<file path="src/rtl/muldiv_pkg.sv">
// rtl/muldiv_pkg.sv - funct codes, FSM states and defaults shared by the multiply/divide unit
package muldiv_pkg;
  localparam int XLEN_DEFAULT = 32;

  localparam logic [5:0] FN_MFHI  = 6'h10;
  localparam logic [5:0] FN_MTHI  = 6'h11;
  localparam logic [5:0] FN_MFLO  = 6'h12;
  localparam logic [5:0] FN_MTLO  = 6'h13;
  localparam logic [5:0] FN_MULT  = 6'h18;
  localparam logic [5:0] FN_MULTU = 6'h19;
  localparam logic [5:0] FN_DIV   = 6'h1A;
  localparam logic [5:0] FN_DIVU  = 6'h1B;

  typedef enum logic [1:0] {IDLE, MUL, DIV, FIX} state_t;
endpackage

</file>
<file path="src/rtl/muldiv_ctrl_if.sv">
// rtl/muldiv_ctrl_if.sv - ID-stage decode inputs and HI/LO/stall outputs of the multiply/divide unit
interface muldiv_ctrl_if import muldiv_pkg::*; #(parameter int XLEN = XLEN_DEFAULT);
  logic            id_valid;
  logic            flush;
  logic [5:0]      id_op;
  logic [5:0]      id_funct;
  logic [XLEN-1:0] rs_val;
  logic [XLEN-1:0] rt_val;
  logic            stall;
  logic            busy;
  logic            unsup;
  logic [XLEN-1:0] hi;
  logic [XLEN-1:0] lo;
  logic [XLEN-1:0] mf_data;

  modport master (
    output id_valid, flush, id_op, id_funct, rs_val, rt_val,
    input  stall, busy, unsup, hi, lo, mf_data
  );
  modport slave (
    input  id_valid, flush, id_op, id_funct, rs_val, rt_val,
    output stall, busy, unsup, hi, lo, mf_data
  );
endinterface

</file>
<file path="src/rtl/mdu_iter_core.sv">
// rtl/mdu_iter_core.sv - unsigned radix-2 shift-add multiply / restoring divide datapath
module mdu_iter_core import muldiv_pkg::*; #(
  parameter int XLEN = XLEN_DEFAULT
) (
  input  logic            clk,
  input  logic            rst,
  input  logic            start,
  input  logic            step,
  input  logic            mode_div,
  input  logic [XLEN-1:0] a,
  input  logic [XLEN-1:0] b,
  output logic            done,
  output logic [XLEN-1:0] res_hi,
  output logic [XLEN-1:0] res_lo
);
  localparam int CW = $clog2(XLEN);

  logic [CW-1:0]   cnt;
  logic [XLEN-1:0] acc;
  logic [XLEN-1:0] q;
  logic [XLEN-1:0] d;
  logic [XLEN:0]   sum;
  logic [XLEN:0]   shifted;
  logic [XLEN:0]   diff;

  // acc is the running high product / partial remainder; q holds multiplier bits or quotient bits
  always_comb begin
    sum     = {1'b0, acc} + (q[0] ? {1'b0, d} : '0);
    shifted = {acc, q[XLEN-1]};
    diff    = shifted - {1'b0, d};
  end

  always_ff @(posedge clk or posedge rst) begin
    if (rst) begin
      cnt <= '0;
      acc <= '0;
      q   <= '0;
      d   <= '0;
    end else if (start) begin
      cnt <= CW'(XLEN - 1);
      acc <= '0;
      q   <= a;
      d   <= b;
    end else if (step) begin
      cnt <= cnt - CW'(1);
      if (mode_div) begin
        if (!diff[XLEN]) begin
          acc <= diff[XLEN-1:0];
          q   <= {q[XLEN-2:0], 1'b1};
        end else begin
          acc <= shifted[XLEN-1:0];
          q   <= {q[XLEN-2:0], 1'b0};
        end
      end else begin
        acc <= sum[XLEN:1];
        q   <= {sum[0], q[XLEN-1:1]};
      end
    end
  end

  assign done   = (cnt == '0);
  assign res_hi = acc;
  assign res_lo = q;
endmodule

</file>
<file path="src/rtl/muldiv_ctrl.sv">
// rtl/muldiv_ctrl.sv - MIPS mult/div decode, stall generation, sign handling, FSM and HI/LO registers
module muldiv_ctrl import muldiv_pkg::*; #(
  parameter int XLEN   = XLEN_DEFAULT,
  parameter bit DIV_EN = 1'b1
) (
  input logic          clk,
  input logic          rst,
  muldiv_ctrl_if.slave bus
);
  state_t            state;
  logic              busy_q, unsup_q, op_div, neg_q, neg_r, div0;
  logic [XLEN-1:0]   hi_q, lo_q, dividend;
  logic              live, is_mul, is_div, is_signed, is_hilo, issue, sa, sb;
  logic [XLEN-1:0]   mag_a, mag_b, core_hi, core_lo, quo_fix, rem_fix;
  logic [2*XLEN-1:0] prod_fix;
  logic              core_done;

  always_comb begin
    live      = bus.id_valid & ~bus.flush & (bus.id_op == 6'd0);
    is_mul    = bus.id_funct inside {FN_MULT, FN_MULTU};
    is_div    = (bus.id_funct inside {FN_DIV, FN_DIVU}) & DIV_EN;
    is_signed = bus.id_funct inside {FN_MULT, FN_DIV};
    is_hilo   = bus.id_funct inside {FN_MFHI, FN_MTHI, FN_MFLO, FN_MTLO};
    issue     = live & (state == IDLE) & (is_mul | is_div);
    sa        = is_signed & bus.rs_val[XLEN-1];
    sb        = is_signed & bus.rt_val[XLEN-1];
    mag_a     = sa ? -bus.rs_val : bus.rs_val;
    mag_b     = sb ? -bus.rt_val : bus.rt_val;
    prod_fix  = neg_q ? -{core_hi, core_lo} : {core_hi, core_lo};
    quo_fix   = neg_q ? -core_lo : core_lo;
    rem_fix   = neg_r ? -core_hi : core_hi;
  end

  mdu_iter_core #(.XLEN(XLEN)) u_core (
    .clk      (clk),
    .rst      (rst),
    .start    (issue),
    .step     (state == MUL || state == DIV),
    .mode_div (state == DIV),
    .a        (mag_a),
    .b        (mag_b),
    .done     (core_done),
    .res_hi   (core_hi),
    .res_lo   (core_lo)
  );

  always_ff @(posedge clk or posedge rst) begin
    if (rst) begin
      state    <= IDLE;
      busy_q   <= 1'b0;
      unsup_q  <= 1'b0;
      op_div   <= 1'b0;
      neg_q    <= 1'b0;
      neg_r    <= 1'b0;
      div0     <= 1'b0;
      dividend <= '0;
      hi_q     <= '0;
      lo_q     <= '0;
    end else begin
      unsup_q <= live & !DIV_EN & (bus.id_funct inside {FN_DIV, FN_DIVU});
      case (state)
        IDLE: begin
          if (issue) begin
            state    <= is_div ? DIV : MUL;
            busy_q   <= 1'b1;
            op_div   <= is_div;
            neg_q    <= sa ^ sb;
            neg_r    <= sa;
            div0     <= (bus.rt_val == '0);
            dividend <= bus.rs_val;
          end else if (live && bus.id_funct == FN_MTHI) begin
            hi_q <= bus.rs_val;
          end else if (live && bus.id_funct == FN_MTLO) begin
            lo_q <= bus.rs_val;
          end
        end
        MUL, DIV: if (core_done) state <= FIX;
        FIX: begin
          state  <= IDLE;
          busy_q <= 1'b0;
          if (!op_div) begin
            {hi_q, lo_q} <= prod_fix;
          end else if (div0) begin
            // divide by zero bypasses the datapath result entirely
            hi_q <= dividend;
            lo_q <= '1;
          end else begin
            hi_q <= rem_fix;
            lo_q <= quo_fix;
          end
        end
        default: state <= IDLE;
      endcase
    end
  end

  assign bus.busy    = busy_q;
  assign bus.unsup   = unsup_q;
  assign bus.hi      = hi_q;
  assign bus.lo      = lo_q;
  assign bus.stall   = live & busy_q & (is_mul | is_div | is_hilo);
  assign bus.mf_data = (live && bus.id_funct == FN_MFHI) ? hi_q :
                       (live && bus.id_funct == FN_MFLO) ? lo_q : '0;
endmodule

</file>
<file path="src/flat_wrapper.sv">
// flat-port wrapper written by rule: the top's interface ports become plain ports
module muldiv_ctrl_flat import muldiv_pkg::*;
#(
  parameter int XLEN   = XLEN_DEFAULT,
  parameter bit DIV_EN = 1'b1
)
  (clk, rst, bus_id_valid, bus_flush, bus_id_op, bus_id_funct, bus_rs_val, bus_rt_val, bus_stall, bus_busy, bus_unsup, bus_hi, bus_lo, bus_mf_data);
  muldiv_ctrl_if #(.XLEN(XLEN)) bus_i ();
  input logic clk;
  input logic rst;
  input wire logic [$bits(bus_i.id_valid)-1:0] bus_id_valid;
  input wire logic [$bits(bus_i.flush)-1:0] bus_flush;
  input wire logic [$bits(bus_i.id_op)-1:0] bus_id_op;
  input wire logic [$bits(bus_i.id_funct)-1:0] bus_id_funct;
  input wire logic [$bits(bus_i.rs_val)-1:0] bus_rs_val;
  input wire logic [$bits(bus_i.rt_val)-1:0] bus_rt_val;
  output wire logic [$bits(bus_i.stall)-1:0] bus_stall;
  output wire logic [$bits(bus_i.busy)-1:0] bus_busy;
  output wire logic [$bits(bus_i.unsup)-1:0] bus_unsup;
  output wire logic [$bits(bus_i.hi)-1:0] bus_hi;
  output wire logic [$bits(bus_i.lo)-1:0] bus_lo;
  output wire logic [$bits(bus_i.mf_data)-1:0] bus_mf_data;
  assign bus_i.id_valid = bus_id_valid;
  assign bus_i.flush = bus_flush;
  assign bus_i.id_op = bus_id_op;
  assign bus_i.id_funct = bus_id_funct;
  assign bus_i.rs_val = bus_rs_val;
  assign bus_i.rt_val = bus_rt_val;
  assign bus_stall = bus_i.stall;
  assign bus_busy = bus_i.busy;
  assign bus_unsup = bus_i.unsup;
  assign bus_hi = bus_i.hi;
  assign bus_lo = bus_i.lo;
  assign bus_mf_data = bus_i.mf_data;
  muldiv_ctrl #(.XLEN(XLEN), .DIV_EN(DIV_EN)) u_core (.clk(clk), .rst(rst), .bus(bus_i));
endmodule
</file>
<file path="config.mk">
export PLATFORM = ihp-sg13g2
export DESIGN_NAME = muldiv_ctrl_flat
export DESIGN_NICKNAME = d
export VERILOG_FILES = /design/src/rtl/muldiv_pkg.sv /design/src/rtl/muldiv_ctrl_if.sv /design/src/rtl/mdu_iter_core.sv /design/src/rtl/muldiv_ctrl.sv /design/src/flat_wrapper.sv
export SDC_FILE = /design/constraint.sdc
export NUM_CORES = 1
export LEC_CHECK = 0
export BUFFER_PORTS_ARGS = -buffer_cell sg13g2_buf_2
export CORE_ASPECT_RATIO = 0.7
export CORE_MARGIN = 18
export CORE_UTILIZATION = 60
export DETAILED_ROUTE_END_ITERATION = 16
export HOLD_SLACK_MARGIN = 0.06
export PLACE_DENSITY = 0.91
export REMOVE_ABC_BUFFERS = 1
export SYNTH_ARGS = -nofsm -noshare
export SYNTH_HDL_FRONTEND = slang
export SYNTH_SLANG_ARGS = --single-unit
</file>
<file path="constraint.sdc">
create_clock -name clk -period 9.4 [get_ports clk]
set_clock_uncertainty 0.2 [all_clocks]
set_input_delay 1.88 -clock clk [delete_from_list [all_inputs] [get_ports clk]]
set_output_delay 1.88 -clock clk [all_outputs]
set_load 0.1 [all_outputs]
</file>
==> summary.md <==
| Metric | Value |
|---|---|
| Clock Latency Late Sink | `260 ps` |
| Final setup vio count | `0` |
| Standard cell core area | `~0.053 mm2` |
| Fraction of layout instances using a drive strength above 1 | `under 10%` |
| Total number of placement rows | `about 50` |
| RSZ-0062 raised after global routing | `false` |
| Cell family with the largest share of critical-path delay | `buffers and inverters` |
| Number of sinks on the clock net | `around 200` |
| Depth of the worst hold-timing path | `2` |
| Count of endpoints failing hold in the final timing report | `0` |
| Antenna Nets Post-Route | `0` |
| Placer congestion estimate | `0.5890` |
| Worst-case headroom to the max-slew limit | `between 60% and 70%` |
| Pre-Repair DR Iteration Count | `5` |
| Tmin final | `around 5700 ps` |
| Crit path max fanout | `8` |
| Die boundary width | `about 310 um` |
| Worst slack at placement | `3636 ps` |
| Result of the run | `finished, final reports clean` |
| Most used cell along the critical path | `buf_1` |
| Fmax | `approximately 170 MHz` |
| Peak supply drop | `around 2.6 mV` |
| Fin Setup TNS | `0 ps` |
| Req. time, crit path | `~7300 ps` |
| Biggest area consumer among synthesized cells | `dfrbpq_1` |
| CP Capture Type | `primary output` |
| Via count of the first global-routing pass | `roughly 18k` |
| Initial antenna violation count | `0` |
| Total number of cells along the worst setup path | `10` |
| Count of buffers from port buffering | `between 150 and 200` |
| #FFs+latches synth | `about 200` |
| Well tap count | `0` |
| Buffer depth of the longest clock path | `3` |
| Largest net degree at the start of global routing | `9` |
| Layout Area Growth over Synthesis | `6.829%` |
| Startpoint kind of the worst setup timing path | `input pin` |
| Global-route wire length before repair | `~130 mm` |
| Clock transition at the register clock pins on the worst setup and hold paths after CTS | `about 20 ps` |
| LEAKAGE | `between 1000 and 1500 nW` |
| Cts repair resizes | `0` |
| Cell count after placement | `2636` |
| Iteration-0 DRC Markers | `between 1.5k and 2k` |
| Least setup slack across all paths after layout | `~3700 ps` |
| Number of hold buffers added after CTS | `0` |
| Mapped Area | `roughly 0.032 mm2` |
| Top flip-flop cell by instance count after synthesis | `dfrbpq_1` |
| Total global-route track usage | `roughly 14%` |
| Avg Vias per Cell | `7.265` |
| Final nets | `2749` |
| Critical path's slowest cell | `nor3_1` |
| H-Tree Level Count | `2` |
| Library cells used by synthesis | `39` |
| Crit Path Category | `input pin to primary output` |
| Post-CTS setup-driven buffer insertion count | `0` |
| Floorplan die height | `230.5 um` |
| Tcrit/Tclk final | `61.12%` |
| Total number of yosys warnings | `1` |
| Initial Utilization | `60.60%` |
| Cell types occupying the most area after synthesis | `dfrbpq_1 (31%), o21ai_1 (9.1%), xnor2_1 (6.5%)` |
| Leftover overflow at the end of global routing | `0` |
| Mean area per synthesized cell | `between 10 and 15 um2` |
| Instance count of the mapped netlist | `~2.5k` |
| Die Area | `0.07232 mm2` |
| Number of non-filler instances in the completed layout | `roughly 2.7k` |
| Routed via count | `19.40k` |
| Proportion of synthesized chip area in sequential cells | `30.83%` |
| Wirelength per Cell | `30.90 um` |
| Overall routed net length | `82.51 mm` |
| Detailed-route DRC error count | `0` |
| Diodes inserted | `0` |
| Cells along the critical path | `buf_2, inv_1, nor3_1, and3_1, nand3b_1, buf_1, buf_1, buf_1, nor2_1, buf_2` |
| Library cell used as clock root buffer | `buf_16` |
| DP Wirelength | `~65 mm` |
| Number of buffers created by CTS | `31` |
| CTS tree | `done` |
| Pins over their fanout limit | `0` |
| Delay of the slowest critical-path stage | `250 ps` |
| Hold crit path type | `flip-flop to flip-flop` |
| Boundary Pins | `around 180` |
| Reg2Reg Depth | `18` |
| Portion of synthesized cell area occupied by the leading cell type | `between 30 and 40%` |
| Max Slew Vio Count | `0` |
| Buffers and inverters on the worst path | `6` |
| Tightest Pin Transition | `1003 ps` |
| Endpoint arrival time on the critical path | `3670 ps` |
| Power Dens Cells | `between 80 and 90 mW/mm2` |
| Max_cap viols | `0` |
==> flip-flops by register name, indices dropped and copies added (netlist names) <==
| signal | count |
|---|---|
| u_core.u_core.d | 32 |
| u_core.bus.busy | 1 |
| u_core.u_core.res_hi | 32 |
| u_core.bus.lo | 32 |
| u_core.op_div | 1 |
| u_core.dividend | 32 |
| u_core.state | 2 |
| u_core.u_core.res_lo | 32 |
| u_core.div0 | 1 |
| u_core.neg_q | 1 |
| u_core.bus.hi | 32 |
| u_core.neg_r | 1 |
| u_core.u_core.cnt | 5 |
==> logic make-up after synthesis <==
family	synth area share, %
XOR/XNOR	8.957
other	0.02239
flip-flops	30.83
AND/OR/NAND/NOR	24.56
AO/OA/AOI/OAI	22.32
multiplexers	3.034
buffers and inverters	10.27
==> worst register-to-register path: stages, from the launching register on <==
cell	delay, ps
dfrbpq_1	290
inv_1	160
a221oi_1	240
a221oi_1	160
o21ai_1	200
a22oi_1	190
or3_1	200
a22oi_1	150
o21ai_1	210
nand3_1	100
a21o_1	220
a22oi_1	130
or3_1	230
nor3_1	520
buf_1	270
buf_1	240
nor3_1	100
xnor2_1	140
o21ai_1	120
==> cell type report <==
type,instances,area (um2)
tie,1,7.258
clock inverter,1,10.89
clock buffer,33,1497
timing repair buffer,438,3500
multi-input combinational,1895,19090
sequential,204,9994
fill,2679,18860
inverter,98,533.4
==> metrics by stage <==
step	hold WS (ps)	total power (W)	cell area, um2	util [%]
finish	83.83	0.002866	34630	64.74
global placement	73.08	0.002011	33120	61.92
detailed placement	75.22	0.002047	33120	61.92
global route	93.91	0.002955	34630	64.74
CTS	82.01	0.002833	34630	64.74
floorplan	64.14	0.001821	29620	-
==> synth_stat cells, drive strengths merged, types with 23 or more instances <==
library cell and instances:
a21o 38, a21oi 210, a221oi 54, a22oi 102, and2 64, buf 338, dfrbpq 204, inv 98
mux2 50, nand2 247, nand2b 74, nand3 60, nand4 24, nor2 172, nor2b 82, nor3 86
nor4 31, o21ai 326, or2 23, xnor2 146, xor2 54
==> final timing paths <==
| kind | slack, ps | endpoint | from |
|---|---|---|---|
| worst max-delay path | 3650 | bus_mf_data[10] | bus_id_funct[4] |
| worst min-delay path | 80 | u_core.u_core.d[10] | u_core.u_core.d[10] |
| worst max register to register | 5200 | u_core.u_core.res_hi[11] | u_core.u_core.d[3] |
| worst min register to register | 80 | u_core.u_core.d[10] | u_core.u_core.d[10] |
| max in group asynchronous | 5710 | u_core.bus.hi[18] | rst |
| min in group asynchronous | 1810 | u_core.dividend[28] | rst |
==> cells in the final DEF (no fill, tap or decap), types with 81 or more instances in the layout <==
cell | Yosys | routed
a22oi_1 | 102 | 102
dfrbpq_1 | 204 | 204
nor2b_1 | 81 | 81
o21ai_1 | 326 | 326
nand2_1 | 245 | 245
xnor2_1 | 146 | 146
nor3_1 | 83 | 83
inv_1 | 98 | 98
nor2_1 | 171 | 171
a21oi_1 | 210 | 210
buf_1 | 274 | 261
buf_2 | 40 | 177
==> where the power goes <==
group	switching [W]	internal, W
Sequential	0.0000787	0.00127
Combinational	0.000448	0.000265
Clock	0.000286	0.000512
Total	0.000813	0.00205
==> routing by layer <==
layer	GRT usage, %	share of wire, %	wire, um	vias up
Metal1	-	-	-	9024
Metal2	32.62	44	36420	9046
Metal3	24.43	47	38940	1285
Metal4	0.6108	8.3	6820	43
Metal5	0.03783	0.40	330	-
Power figures use the tool's default switching activity.
